===== src/rtl/vend_credit_fsm.sv =====
`default_nettype none
// ============================================================================
// Module      : vend_credit_fsm
// Description : Vending-machine front-end controller. Accepts coins, tracks
//               credit up to a ceiling, and on a select with enough credit
//               steps through VEND and (if a remainder exists) CHANGE.
//               Ports:
//                 clk, rst (sync, active-low)
//                 coin_valid, coin_val[1:0] : coin in (00=5,01=10,10=25,11=bad)
//                 select, cancel            : purchase / refund requests
//                 credit[CW-1:0]            : accumulated credit (registered)
//                 dispense, change_valid    : high while in VEND / CHANGE
//                 change_amt[CW-1:0]        : refund amount in CHANGE, else 0
//                 coin_reject               : pulse, cycle after a refused coin
//                 next_state                : pulse, first cycle of a new state
//                 state_bin[1:0]            : IDLE=0 COLLECT=1 VEND=2 CHANGE=3
// Revision    : 1.0 - initial release
// ============================================================================
module vend_credit_fsm #(
    parameter int PRICE      = 15,
    parameter int MAX_CREDIT = 35,
    parameter int CW         = 6
) (
    input  logic          clk,
    input  logic          rst,
    input  logic          coin_valid,
    input  logic [1:0]    coin_val,
    input  logic          select,
    input  logic          cancel,
    output logic [CW-1:0] credit,
    output logic          dispense,
    output logic          change_valid,
    output logic [CW-1:0] change_amt,
    output logic          coin_reject,
    output logic          next_state,
    output logic [1:0]    state_bin
);

    localparam logic [1:0]  c_IDLE    = 2'd0;
    localparam logic [1:0]  c_COLLECT = 2'd1;
    localparam logic [1:0]  c_VEND    = 2'd2;
    localparam logic [1:0]  c_CHANGE  = 2'd3;

    // Arithmetic is done one bit wider than the credit register so that the
    // ceiling compare can never be fooled by a wrapped sum.
    localparam logic [CW:0] c_PRICE   = (CW+1)'(PRICE);
    localparam logic [CW:0] c_MAX     = (CW+1)'(MAX_CREDIT);
    localparam logic [CW:0] c_COIN_5  = (CW+1)'(5);
    localparam logic [CW:0] c_COIN_10 = (CW+1)'(10);
    localparam logic [CW:0] c_COIN_25 = (CW+1)'(25);

    logic [1:0]    r_state;
    logic [CW-1:0] r_credit;
    logic          r_coin_reject;
    logic          r_next_state;

    logic [CW:0]   w_coin_amt;
    logic          w_coin_legal;
    logic [CW:0]   w_sum;
    logic [CW:0]   w_remain;
    logic [1:0]    w_state_nxt;
    logic [CW-1:0] w_credit_nxt;
    logic          w_reject_nxt;

    always_comb begin
        w_coin_legal = 1'b1;
        case (coin_val)
            2'b00:   w_coin_amt = c_COIN_5;
            2'b01:   w_coin_amt = c_COIN_10;
            2'b10:   w_coin_amt = c_COIN_25;
            default: begin
                w_coin_amt   = '0;
                w_coin_legal = 1'b0;
            end
        endcase
    end

    assign w_sum    = {1'b0, r_credit} + w_coin_amt;
    assign w_remain = {1'b0, r_credit} - c_PRICE;

    always_comb begin
        w_state_nxt  = r_state;
        w_credit_nxt = r_credit;
        w_reject_nxt = 1'b0;
        case (r_state)
            c_IDLE: begin
                if (coin_valid) begin
                    if (w_coin_legal) begin
                        w_credit_nxt = w_coin_amt[CW-1:0];
                        w_state_nxt  = c_COLLECT;
                    end else begin
                        w_reject_nxt = 1'b1;
                    end
                end
            end
            c_COLLECT: begin
                // cancel beats select beats coin; a coin that loses to a
                // winning cancel/select is refused rather than silently eaten.
                if (cancel) begin
                    w_state_nxt  = c_CHANGE;
                    w_reject_nxt = coin_valid;
                end else if (select && ({1'b0, r_credit} >= c_PRICE)) begin
                    w_state_nxt  = c_VEND;
                    w_reject_nxt = coin_valid;
                end else if (coin_valid) begin
                    if (w_coin_legal && (w_sum <= c_MAX)) begin
                        w_credit_nxt = w_sum[CW-1:0];
                    end else begin
                        w_reject_nxt = 1'b1;
                    end
                end
            end
            c_VEND: begin
                w_credit_nxt = w_remain[CW-1:0];
                w_state_nxt  = (w_remain != '0) ? c_CHANGE : c_IDLE;
                w_reject_nxt = coin_valid;
            end
            default: begin
                w_credit_nxt = '0;
                w_state_nxt  = c_IDLE;
                w_reject_nxt = coin_valid;
            end
        endcase
    end

    always_ff @(posedge clk) begin
        if (!rst) begin
            r_state       <= c_IDLE;
            r_credit      <= '0;
            r_coin_reject <= 1'b0;
            r_next_state  <= 1'b0;
        end else begin
            r_state       <= w_state_nxt;
            r_credit      <= w_credit_nxt;
            r_coin_reject <= w_reject_nxt;
            r_next_state  <= (w_state_nxt != r_state);
        end
    end

    // Status outputs are pure decodes of registered state, so they change
    // only at the clock edge.
    assign credit       = r_credit;
    assign state_bin    = r_state;
    assign dispense     = (r_state == c_VEND);
    assign change_valid = (r_state == c_CHANGE);
    assign change_amt   = (r_state == c_CHANGE) ? r_credit : '0;
    assign coin_reject  = r_coin_reject;
    assign next_state   = r_next_state;

endmodule
`default_nettype wire


===== config.mk =====
export PLATFORM = ihp-sg13g2
export DESIGN_NAME = vend_credit_fsm
export DESIGN_NICKNAME = d
export VERILOG_FILES = /design/src/rtl/vend_credit_fsm.sv
export SDC_FILE = /design/constraint.sdc
export NUM_CORES = 1
export LEC_CHECK = 0
export ABC_CLOCK_PERIOD_IN_PS = 1400
export BUFFER_PORTS_ARGS = -buffer_cell sg13g2_buf_2
export CAP_MARGIN = 20
export CORE_MARGIN = 22
export CORE_UTILIZATION = 53
export CTS_CLUSTER_DIAMETER = 200
export DETAILED_ROUTE_END_ITERATION = 8
export GPL_TIMING_DRIVEN = 0
export HOLD_SLACK_MARGIN = 0.12
export PLACE_DENSITY_LB_ADDON = 0.2
export SYNTH_ARGS = -nofsm -noshare
export SYNTH_HDL_FRONTEND = slang
export SYNTH_SLANG_ARGS = --single-unit

===== constraint.sdc =====
create_clock -name clk -period 1.4 [get_ports clk]
set_input_delay 0.07 -clock clk [delete_from_list [all_inputs] [get_ports clk]]
set_output_delay 0.07 -clock clk [all_outputs]
set_load 0.02 [all_outputs]

==> results.md, run 1 <==
- Status: finished with violations
- Failing checks: setup timing
- Clk Latency, worst-skew pair: 0.15 ns
- Max-fanout violation count: 0
- Hold WS: approximately 0.19 ns
- Max Slew Vio Count: 0
- Root Driver: buf_2
- Inst Count DP: 235
- Detail Placement HPWL: 4650 um
- Nets: 276
- TritonCTS Buffers: 3
- Clock network power share: 0.098
- Row count: 17
- Reg2Reg Depth: 9
- #FFs+latches synth: 10
- CP Cell Sequence: buf_1, and3_2, o21ai_1, a221oi_1, or3_1, a21oi_2, nand3_1, buf_4, mux2_1
- Final GP Congestion: 0.499
- CP max-delay cell: a221oi_1
- Post-Syn Area: 2330 um^2
- Area growth syn-to-layout: 31.6%
- CTS clock-pin slew for the worst setup and hold paths: ~0.050 ns
- RSZ-0062 raised after global routing: yes
- Diodes inserted: 0
- R2r startpoint: credit[2]$_SDFFE_PN0P_
- Vias in the first global route: 1,582
- Design Power: slightly below 1000 uW
- Wirelength, routed: 6260 um
- Max Clk Rate: between 600 and 700 MHz
- Synth cell types: 37
- Via/cell ratio: 6.39
- Largest net degree at the start of global routing: 9
- DR DRC count: 0
- Sw frac: 0.317
- Hold Fails Final Rpt: 0
- CTS max path bufs: 2
- HP Start: rst
- Initial Util: 0.551
- Power Internal: roughly 670 uW
- Final design utilization: 0.725
- Post-synthesis sequential area ratio: 0.210
- DR pass1 iterations: 4
- IO Count: 25
- H-tree levels: 1
- Dpl ws: -0.399 ns
- Hold endpoint: credit[3]$_SDFFE_PN0P_
- Crit-path max cell delay: 0.27 ns
- WP data arrival: about 1.5 ns
- Predominant post-synthesis flop cell: dfrbpq_1
- IO buf count: 21
- Worst relative slew slack: 0.883
- WP buf/inv: 2
- Sequential power share: 0.452
- Layout cell share with drive strength beyond 1: 0.217
- HP Class: in2reg
- LEAKAGE: 0.0886 uW
- Power Dens Cells: approximately 320 nW/um^2
- CP max FO: 5
- Reg2Reg Setup Slack: -0.09 ns
- 1st-iter DRT viols: 210
- Ys Warns: 1
- Post-Layout Cell Count: 267
- Crit path max-delay family: compound AO/OA/AOI/OAI gates
- Hold path depth: 4
- Crit Path Class: reg2reg
- Worst Path Required: between 1 and 1.5 ns
- Die Area: 12,200 um^2
- First-pass GRT wire length: 9940 um
- Initial antenna violation count: 0
- Final period demand of the worst path: 1.49 ns
- Setup crit start kind: register
- CTS Sinks: 10
- Die Span Y: 110 um
- TritonCTS clock tree: done
- Chip width: 110 um
- Switching power: about 310 uW
- # setup viols final: 6
- Least-Margin Pin Slew: 0.293 ns
- Routed Antenna Nets: 0
- Reg2reg end: credit[2]$_SDFFE_PN0P_
- Crit end category: register
- Gr usage total: 0.0707
- Detailed-route wire length per cell: 23.5 um
- Global route overflow: 0
- Worst Slack Setup Final: -0.0867 ns
- Max-cap violations: 0
- Tap Cells: 0
- Max rail drop VDD: 0.00522 V
- Syn avg cell area: ~12 um^2
- Mapped Cells: 192
- Fin crit share: 1.06
- Layout Skew: ~0.00041 ns
- Core Box Area: 4230 um^2
- DR vias: about 1,700
- # fillers: 234
- Comb pwr share: 0.450
[area by class of cell]
type,instances,area (um^2),share of cell area
Timing Repair Buffer,63,613,0.200
Tie cell,10,72.6,0.0237
Inverter,10,56.2,0.0184
Clock buffer,3,27.2,0.00888
Buffer,14,207,0.0675
Sequential cell,10,497,0.162
Multi-Input combinational cell,157,1590,0.519
[logic make-up after synthesis]
kind of cell,Yosys count,synth area share
AO/OA/AOI/OAI,53,0.235
XOR/XNOR,6,0.0374
buffers and inverters,24,0.109
flip-flops,10,0.210
multiplexers,5,0.0398
other,1,0.00312
AND/OR/NAND/NOR,93,0.365
[worst min-delay path: cells and delay by family]
| kind | cells | cell delay, ns |
|---|---|---|
| and+or+nand+nor | 2 | 0.13 |
| AOI/OAI and AO/OA | 1 | 0.05 |
| buffers and inverters | 1 | 0.07 |
[routing by layer]
| layer | GRT usage | routed length (um) | part of all wire | up-vias |
|---|---|---|---|---|
| Metal3 | 0.0929 | 2450 | 0.39 | 104 |
| Metal1 | - | - | - | 831 |
| Metal5 | 0 | 0 | 0 | - |
| Metal2 | 0.202 | 3260 | 0.52 | 772 |
| Metal4 | 0.00318 | 549 | 0.088 | 0 |
[sequential cells by signal, indices dropped and copies added, names as in the netlist]
signal,cells
credit,6
state_bin,2
coin_reject,1
next_state,1
[worst max-delay path by stage]
| stage | start | endpoint | slack [ns] | cells after the start |
|---|---|---|---|---|
| after floorplan | credit[2]$_SDFFE_PN0P_ | credit[2]$_SDFFE_PN0P_ | 0.003 | 8 |
| after global placement | credit[3]$_SDFFE_PN0P_ | credit[4]$_SDFFE_PN0P_ | -0.15 | 7 |
| after detailed placement | coin_val[1] | credit[2]$_SDFFE_PN0P_ | -0.40 | 11 |
| after CTS | credit[0]$_SDFFE_PN0P_ | credit[2]$_SDFFE_PN0P_ | -0.04 | 10 |
| after global routing | credit[2]$_SDFFE_PN0P_ | credit[1]$_SDFFE_PN0P_ | -0.16 | 10 |
| final | credit[2]$_SDFFE_PN0P_ | credit[2]$_SDFFE_PN0P_ | -0.09 | 9 |
[power groups by stage]
| stage | sequential [uW] | combinational, uW | clock, uW |
|---|---|---|---|
| after floorplan | 463 | 242 | 0 |
| after global placement | 451 | 340 | 0 |
| after detailed placement | 453 | 360 | 0 |
| after CTS | 443 | 415 | 101 |
| after global routing | 444 | 477 | 114 |
| final | 443 | 441 | 96.6 |
[stage by stage]
step	instance area, um^2	TNS, ns
after floorplan	2400	0
after global placement	2590	-0.638
after detailed placement	2690	-2.08
after CTS	2980	-0.117
after global routing	3060	-0.993
final	3060	-0.382
[layout by cell type (no fill, tap or decap), types with 3 or more instances in the layout]
cell	n
mux2_1	4
nand4_1	4
a221oi_1	6
dfrbpq_1	6
buf_4	6
nand3_1	14
a21o_1	4
inv_1	9
buf_2	31
xnor2_1	4
buf_1	35
o21ai_1	20
nand2_1	13
nor2_1	20
dfrbpq_2	4
nor2b_2	3
nor3_1	6
and2_1	9
nand2b_1	8
a21oi_1	16
a22oi_1	5
nand3b_1	4
tiehi	10
buf_8	5
[cell usage after synthesis (3+ instances only)]
library cell | count | area [um^2]
nand3_1 | 14 | 127
a21oi_1 | 16 | 145
nor2_1 | 20 | 145
buf_1 | 6 | 43.5
a221oi_1 | 6 | 87.1
nand2b_1 | 8 | 72.6
mux2_1 | 4 | 72.6
buf_4 | 3 | 43.5
nor3_1 | 6 | 54.4
a22oi_1 | 5 | 54.2
nand4_1 | 4 | 43.5
inv_1 | 9 | 49.0
nand3b_1 | 4 | 50.8
dfrbpq_1 | 10 | 490
a21o_1 | 4 | 50.8
nand2_1 | 13 | 94.3
and2_1 | 9 | 81.6
xnor2_1 | 4 | 58.1
nor4_1 | 3 | 32.7
o21ai_1 | 20 | 181
[repair_timing]
action                     4_1_cts  5_1_grt
hold endpoints to repair         1        0
setup buffers                   25        3
hold buffers                     1        0
setup endpoints to repair        7        7
pin swaps                        8        6
resized for setup               14        3
No activity file was read; power rests on OpenSTA's default activity.
==> run 2, diff against run 1 <==
PLACE_DENSITY = 0.89   (was default)
PLACE_DENSITY_LB_ADDON = default   (was 0.2)
==> run 2 against run 1 <==
The flow still finishes with violations (setup timing). Sequential power up 0.9%. Maximum frequency about the same. Critical path depth up 2. Combinational power up 6.6%. Global-route usage up 0.14 points. Sequential cell count unchanged. Critical path type unchanged. Largest cell class unchanged. Largest power group is now combinational logic. Highest routed layer is now Metal5.
==> results.md, run 2 (same netlist as run 1, synthesis figures left out) <==
- Status: finished with violations
- Failing checks: setup timing
- Wirelength, routed: 6410 um (+2.3%)
- Crit Path Class: reg2reg
- Post-Layout Cell Count: 271 (+1.5%)
- Least-Margin Pin Slew: 0.316 ns (+0.0228 ns)
- Clk Latency, worst-skew pair: 0.16 ns (about the same)
- Initial antenna violation count: 0 (unchanged)
- Final period demand of the worst path: 1.49 ns (-0.000852 ns)
- Layout cell share with drive strength beyond 1: 0.244 (+0.0263)
- Crit end category: register
- # setup viols final: 6 (unchanged)
- Detail Placement HPWL: 4470 um (-4.0%)
- Core Box Area: 4230 um^2 (unchanged)
- Max Clk Rate: 673 MHz (about the same)
- Max-fanout violation count: 0 (unchanged)
- Max rail drop VDD: 0.00301 V (-42%)
- Power Dens Cells: 317 nW/um^2 (-0.86%)
- Commonest non-fill, non-tap cell in the layout: buf_1
- Global route overflow: 0 (unchanged)
- Worst relative slew slack: 0.874 (-0.00908)
- Initial Util: 0.551 (unchanged)
- CTS Sinks: 10 (unchanged)
- Via/cell ratio: 6.18 (-3.4%)
- DR DRC count: 0 (unchanged)
- Max-cap violations: 0 (unchanged)
- Routed Antenna Nets: 0 (unchanged)
- LEAKAGE: 0.0886 uW (about the same)
- Most frequent cells in the layout: buf_1 (36), buf_2 (32), nor2_1 (20), o21ai_1 (20), a21oi_1 (15)
- Die Span Y: 110 um (unchanged)
- Nets: 280 (+1.4%)
- IO buf count: 21 (unchanged)
- Gr usage total: 0.0722 (+0.00145)
- Root Driver: buf_2
- TritonCTS clock tree: done
- CTS clock-pin slew for the worst setup and hold paths: 0.06 ns (about the same)
- HP Class: in2reg
- Largest net degree at the start of global routing: 9 (unchanged)
- Worst Path Required: 1.45 ns (about the same)
- 1st-iter DRT viols: 148 (-30%)
- TritonCTS Buffers: 3 (unchanged)
- CTS max path bufs: 2 (unchanged)
- Layout Skew: 0.00393 ns (+0.00352 ns)
- Number of flip-flops under the largest register name: 6 (unchanged)
- Hold WS: 0.214 ns (+0.0218 ns)
- Inst Count DP: 235 (unchanged)
- Row count: 17 (unchanged)
- Worst Slack Setup Final: -0.0858 ns (+0.000853 ns)
- First-pass GRT wire length: 10,000 um (+0.94%)
- Tap Cells: 0 (unchanged)
- IO Count: 25 (unchanged)
- DR pass1 iterations: 4 (unchanged)
- Fin crit share: 1.06 (about the same)
- Vias in the first global route: 1,618 (+2.3%)
- RSZ-0062 raised after global routing: yes
- Area growth syn-to-layout: 37.7%
- Die Area: 12,200 um^2 (unchanged)
- Setup crit start kind: register
- WP data arrival: 1.54 ns (about the same)
- Diodes inserted: 0 (unchanged)
- CP max FO: 3 (-2)
- H-tree levels: 1 (unchanged)
- DR vias: 1,674 (-1.9%)
- Final GP Congestion: 0.520 (+4.0%)
- Dpl ws: -0.361 ns (+0.0380 ns)
- Hold Fails Final Rpt: 0 (unchanged)
- Max Slew Vio Count: 0 (unchanged)
- Chip width: 110 um (unchanged)
- Detailed-route wire length per cell: 23.6 um (+0.76%)
## run 2: stage by stage
stage	setup TNS, ns	instance area [um^2]	utilization	power, uW
floorplan	0	2400	-	705
global placement	-0.577	2590	0.614	790
detailed placement	-1.97	2690	0.636	809
CTS	-0.0662	3070	0.727	977
global route	-0.870	3210	0.759	1070
finish	-0.335	3210	0.759	1020
## run 2: layout make-up
class                   count  area (um^2)
repair buffers             67          702
flip-flops and latches     10          497
clock buffers               3         27.2
plain buffers              14          230
inverters                  10         56.2
fillers                   204         1020
multi-input cells         157         1620
tie cells                  10         72.6
## run 2: critical path: stages, from the launching register on
cell and delay (ns):
dfrbpq_2 0.22, buf_8 0.08, and3_2 0.09, o21ai_1 0.17
buf_1 0.12, buf_1 0.07, nand3_1 0.09, a21oi_2 0.11
a21oi_2 0.08, nand3_1 0.05, buf_2 0.10, mux2_1 0.17
## run 2: power by group
part / switching, uW / total (uW) / internal (uW)
combinational: 245 / 470 / 226
clock: 57.8 / 100 / 42.6
sequential: 19.9 / 447 / 427
## run 2: worst paths after layout
path | to | depth (start not counted) | startpoint | slack (ns)
min | credit[3]$_SDFFE_PN0P_ | 4 | rst | 0.21
max reg2reg | credit[1]$_SDFFE_PN0P_ | 11 | credit[1]$_SDFFE_PN0P_ | -0.09
max | credit[1]$_SDFFE_PN0P_ | 11 | credit[1]$_SDFFE_PN0P_ | -0.09
min reg2reg | credit[5]$_SDFFE_PN0P_ | 3 | credit[5]$_SDFFE_PN0P_ | 0.39
## run 2: what timing repair did
action | CTS | global route
pin swaps | 15 | 15
gates resized for setup | 23 | 11
setup buffers | 26 | 8
cloned | 0 | 0
endpoints found under the setup margin | 7 | 8
hold buffers | 1 | 0
hold endpoints to repair | 1 | 0
## run 2: metal layers
layer	vias to the layer above	routed length [um]	track usage
Metal2	728	3160	0.187
Metal1	836	-	-
Metal5	-	25	0
Metal4	2	605	0.00635
Metal3	108	2620	0.107
==> run 3, diff against run 2 <==
CORE_MARGIN = default   (was 22)
SETUP_SLACK_MARGIN = 0.15   (was default)
TNS_END_PERCENT = 30   (was default)
==> run 3 against run 2 <==
The flow still finishes with violations (setup timing). Clock power rose by 6%. Cell count fell by 2.6%. Wire length fell by 5.6%. Sequential share of layout area rose by 0.50 points. Register-to-register slack improved by 0.03 ns. Clock-buffer cell count rose by 1. Combinational power fell by 4.3%. Utilization fell by 2.4 points. Sequential cell count did not move. Clock skew fell by 0.0020 ns. Largest power group unchanged. Highest routed layer is now Metal4.
==> results.md, run 3 (same netlist as run 1, synthesis figures left out) <==
- Final setup TNS: -0.171 ns (+0.165 ns)
- Tap Cells: 0 (unchanged)
- Routed Antenna Nets: 0 (unchanged)
- Max Clk Rate: 685 MHz (+1.8%)
- Via/cell ratio: 6.30 (+1.9%)
- H-tree levels: 1 (unchanged)
- Failing checks: setup timing
- Max Slew Vio Count: 0 (unchanged)
- CTS Sinks: 10 (unchanged)
- Status: finished with violations
- Commonest non-fill, non-tap cell in the layout: buf_2
- Crit Path Class: reg2reg
- Area growth syn-to-layout: 33.4%
- # setup viols final: 6 (unchanged)
- Die Span Y: 101 um (-8.2%)
- Power Dens Cells: 323 nW/um^2 (+1.9%)
- First-pass GRT wire length: 9710 um (-3.3%)
- Diodes inserted: 0 (unchanged)
- Final GP Congestion: 0.485 (-6.6%)
- Design Power: 1000 uW (-1.3%)
- DR DRC count: 0 (unchanged)
- TritonCTS clock tree: done
- Number of flip-flops under the largest register name: 6 (unchanged)
- Detail Placement HPWL: 4370 um (-2.3%)
- Detailed-route wire length per cell: 22.9 um (-3.1%)
- CP max FO: 5 (+2)
- RSZ-0062 raised after global routing: yes
- Worst relative slew slack: 0.877 (+0.00312)
- Max-cap violations: 0 (unchanged)
- Setup crit start kind: register
- Largest net degree at the start of global routing: 9 (unchanged)
- Dpl ws: -0.334 ns (+0.0268 ns)
- Worst Slack Setup Final: -0.0602 ns (+0.0256 ns)
- Chip width: 101 um (-8.2%)
- Core Box Area: 4230 um^2 (unchanged)
- Initial antenna violation count: 0 (unchanged)
- Nets: 272 (-2.9%)
- Max-fanout violation count: 0 (unchanged)
- Inst Count DP: 235 (unchanged)
- Hold Fails Final Rpt: 0 (unchanged)
- Die Area: 10,300 um^2 (-16%)
- Initial Util: 0.551 (unchanged)
- CTS max path bufs: 2 (unchanged)
- LEAKAGE: 0.0885 uW (-0.10%)
- Post-Layout Cell Count: 264 (-2.6%)
- 1st-iter DRT viols: 169 (+14%)
- CTS clock-pin slew for the worst setup and hold paths: 0.06 ns (about the same)
- Worst Path Required: 1.44 ns (about the same)
- Fin crit share: 1.04 (-0.0183)
- HP Class: in2reg
- Max rail drop VDD: 0.00493 V (+64%)
- Global route overflow: 0 (unchanged)
- Wirelength, routed: 6050 um (-5.6%)
- TritonCTS Buffers: 3 (unchanged)
- Final design utilization: 0.735 (-0.0236)
- Most frequent cells in the layout: buf_2 (34), buf_1 (29), o21ai_1 (20), nor2_1 (19)
- DR vias: 1,662 (-0.72%)
- DR pass1 iterations: 4 (unchanged)
- WP data arrival: 1.50 ns (-0.04 ns)
- Gr usage total: 0.0813 (+0.00916)
- Least-Margin Pin Slew: 0.308 ns (-0.00782 ns)
- IO Count: 25 (unchanged)
- Layout cell share with drive strength beyond 1: 0.265 (+0.0216)
- Vias in the first global route: 1,518 (-6.2%)
- Root Driver: buf_2
- Final period demand of the worst path: 1.46 ns (-0.0256 ns)
- Layout Skew: 0.00196 ns (-0.00198 ns)
- Row count: 17 (unchanged)
- Clk Latency, worst-skew pair: 0.16 ns (about the same)
- Crit end category: register
- IO buf count: 21 (unchanged)
## run 3: path summary, 6_finish.rpt
path                            slack, ns                endpoint                   start  cells past startpoint
worst min-delay path                 0.22  credit[1]$_SDFFE_PN0P_                     rst                      3
worst max register to register      -0.06  credit[4]$_SDFFE_PN0P_  credit[2]$_SDFFE_PN0P_                      8
worst min register to register       0.40  credit[5]$_SDFFE_PN0P_  credit[5]$_SDFFE_PN0P_                      3
worst max-delay path                -0.06  credit[4]$_SDFFE_PN0P_  credit[2]$_SDFFE_PN0P_                      8
## run 3: area by class of cell
class | instances | area (um^2)
fillers | 222 | 1120
clock buffers | 4 | 34.5
repair buffers | 59 | 593
tie cells | 10 | 72.6
flip-flops and latches | 10 | 497
plain buffers | 14 | 221
multi-input cells | 157 | 1630
inverters | 10 | 59.9
## run 3: per-stage QoR
step / hold slack, ns / cell area [um^2]
6_report: 0.216 / 3110
5_1_grt: 0.228 / 3110
4_1_cts: 0.187 / 2980
3_5_place_dp: 0.263 / 2710
3_3_place_gp: 0.265 / 2610
2_1_floorplan: 0.160 / 2420
## run 3: report_power, final
part           internal, uW  switching [uW]
combinational           208             243
clock                  50.5            55.9
sequential              427            21.0
total                   685             319
## run 3: routing by layer
metal   track usage  routed length, um  vias to the layer above
Metal2        0.225               3110                      761
Metal3        0.114               2520                       83
Metal4      0.00284                422                        0
Metal5            0                  0                        -
Metal1            -                  -                      818
## run 3: critical path: stages, from the launching register on
cell      delay [ns]
dfrbpq_2        0.22
o21ai_1         0.17
mux2_2          0.18
nand2_1         0.08
or4_1           0.25
a21oi_2         0.09
nand3_1         0.10
buf_4           0.11
mux2_1          0.14
## run 3: repair_timing
item                                    CTS  global route
hold endpoints to repair                  1             0
hold buffers                              1             0
pin swaps                                19             7
resized for setup                        19            12
setup buffers                            13            11
endpoints found under the setup margin    7            15
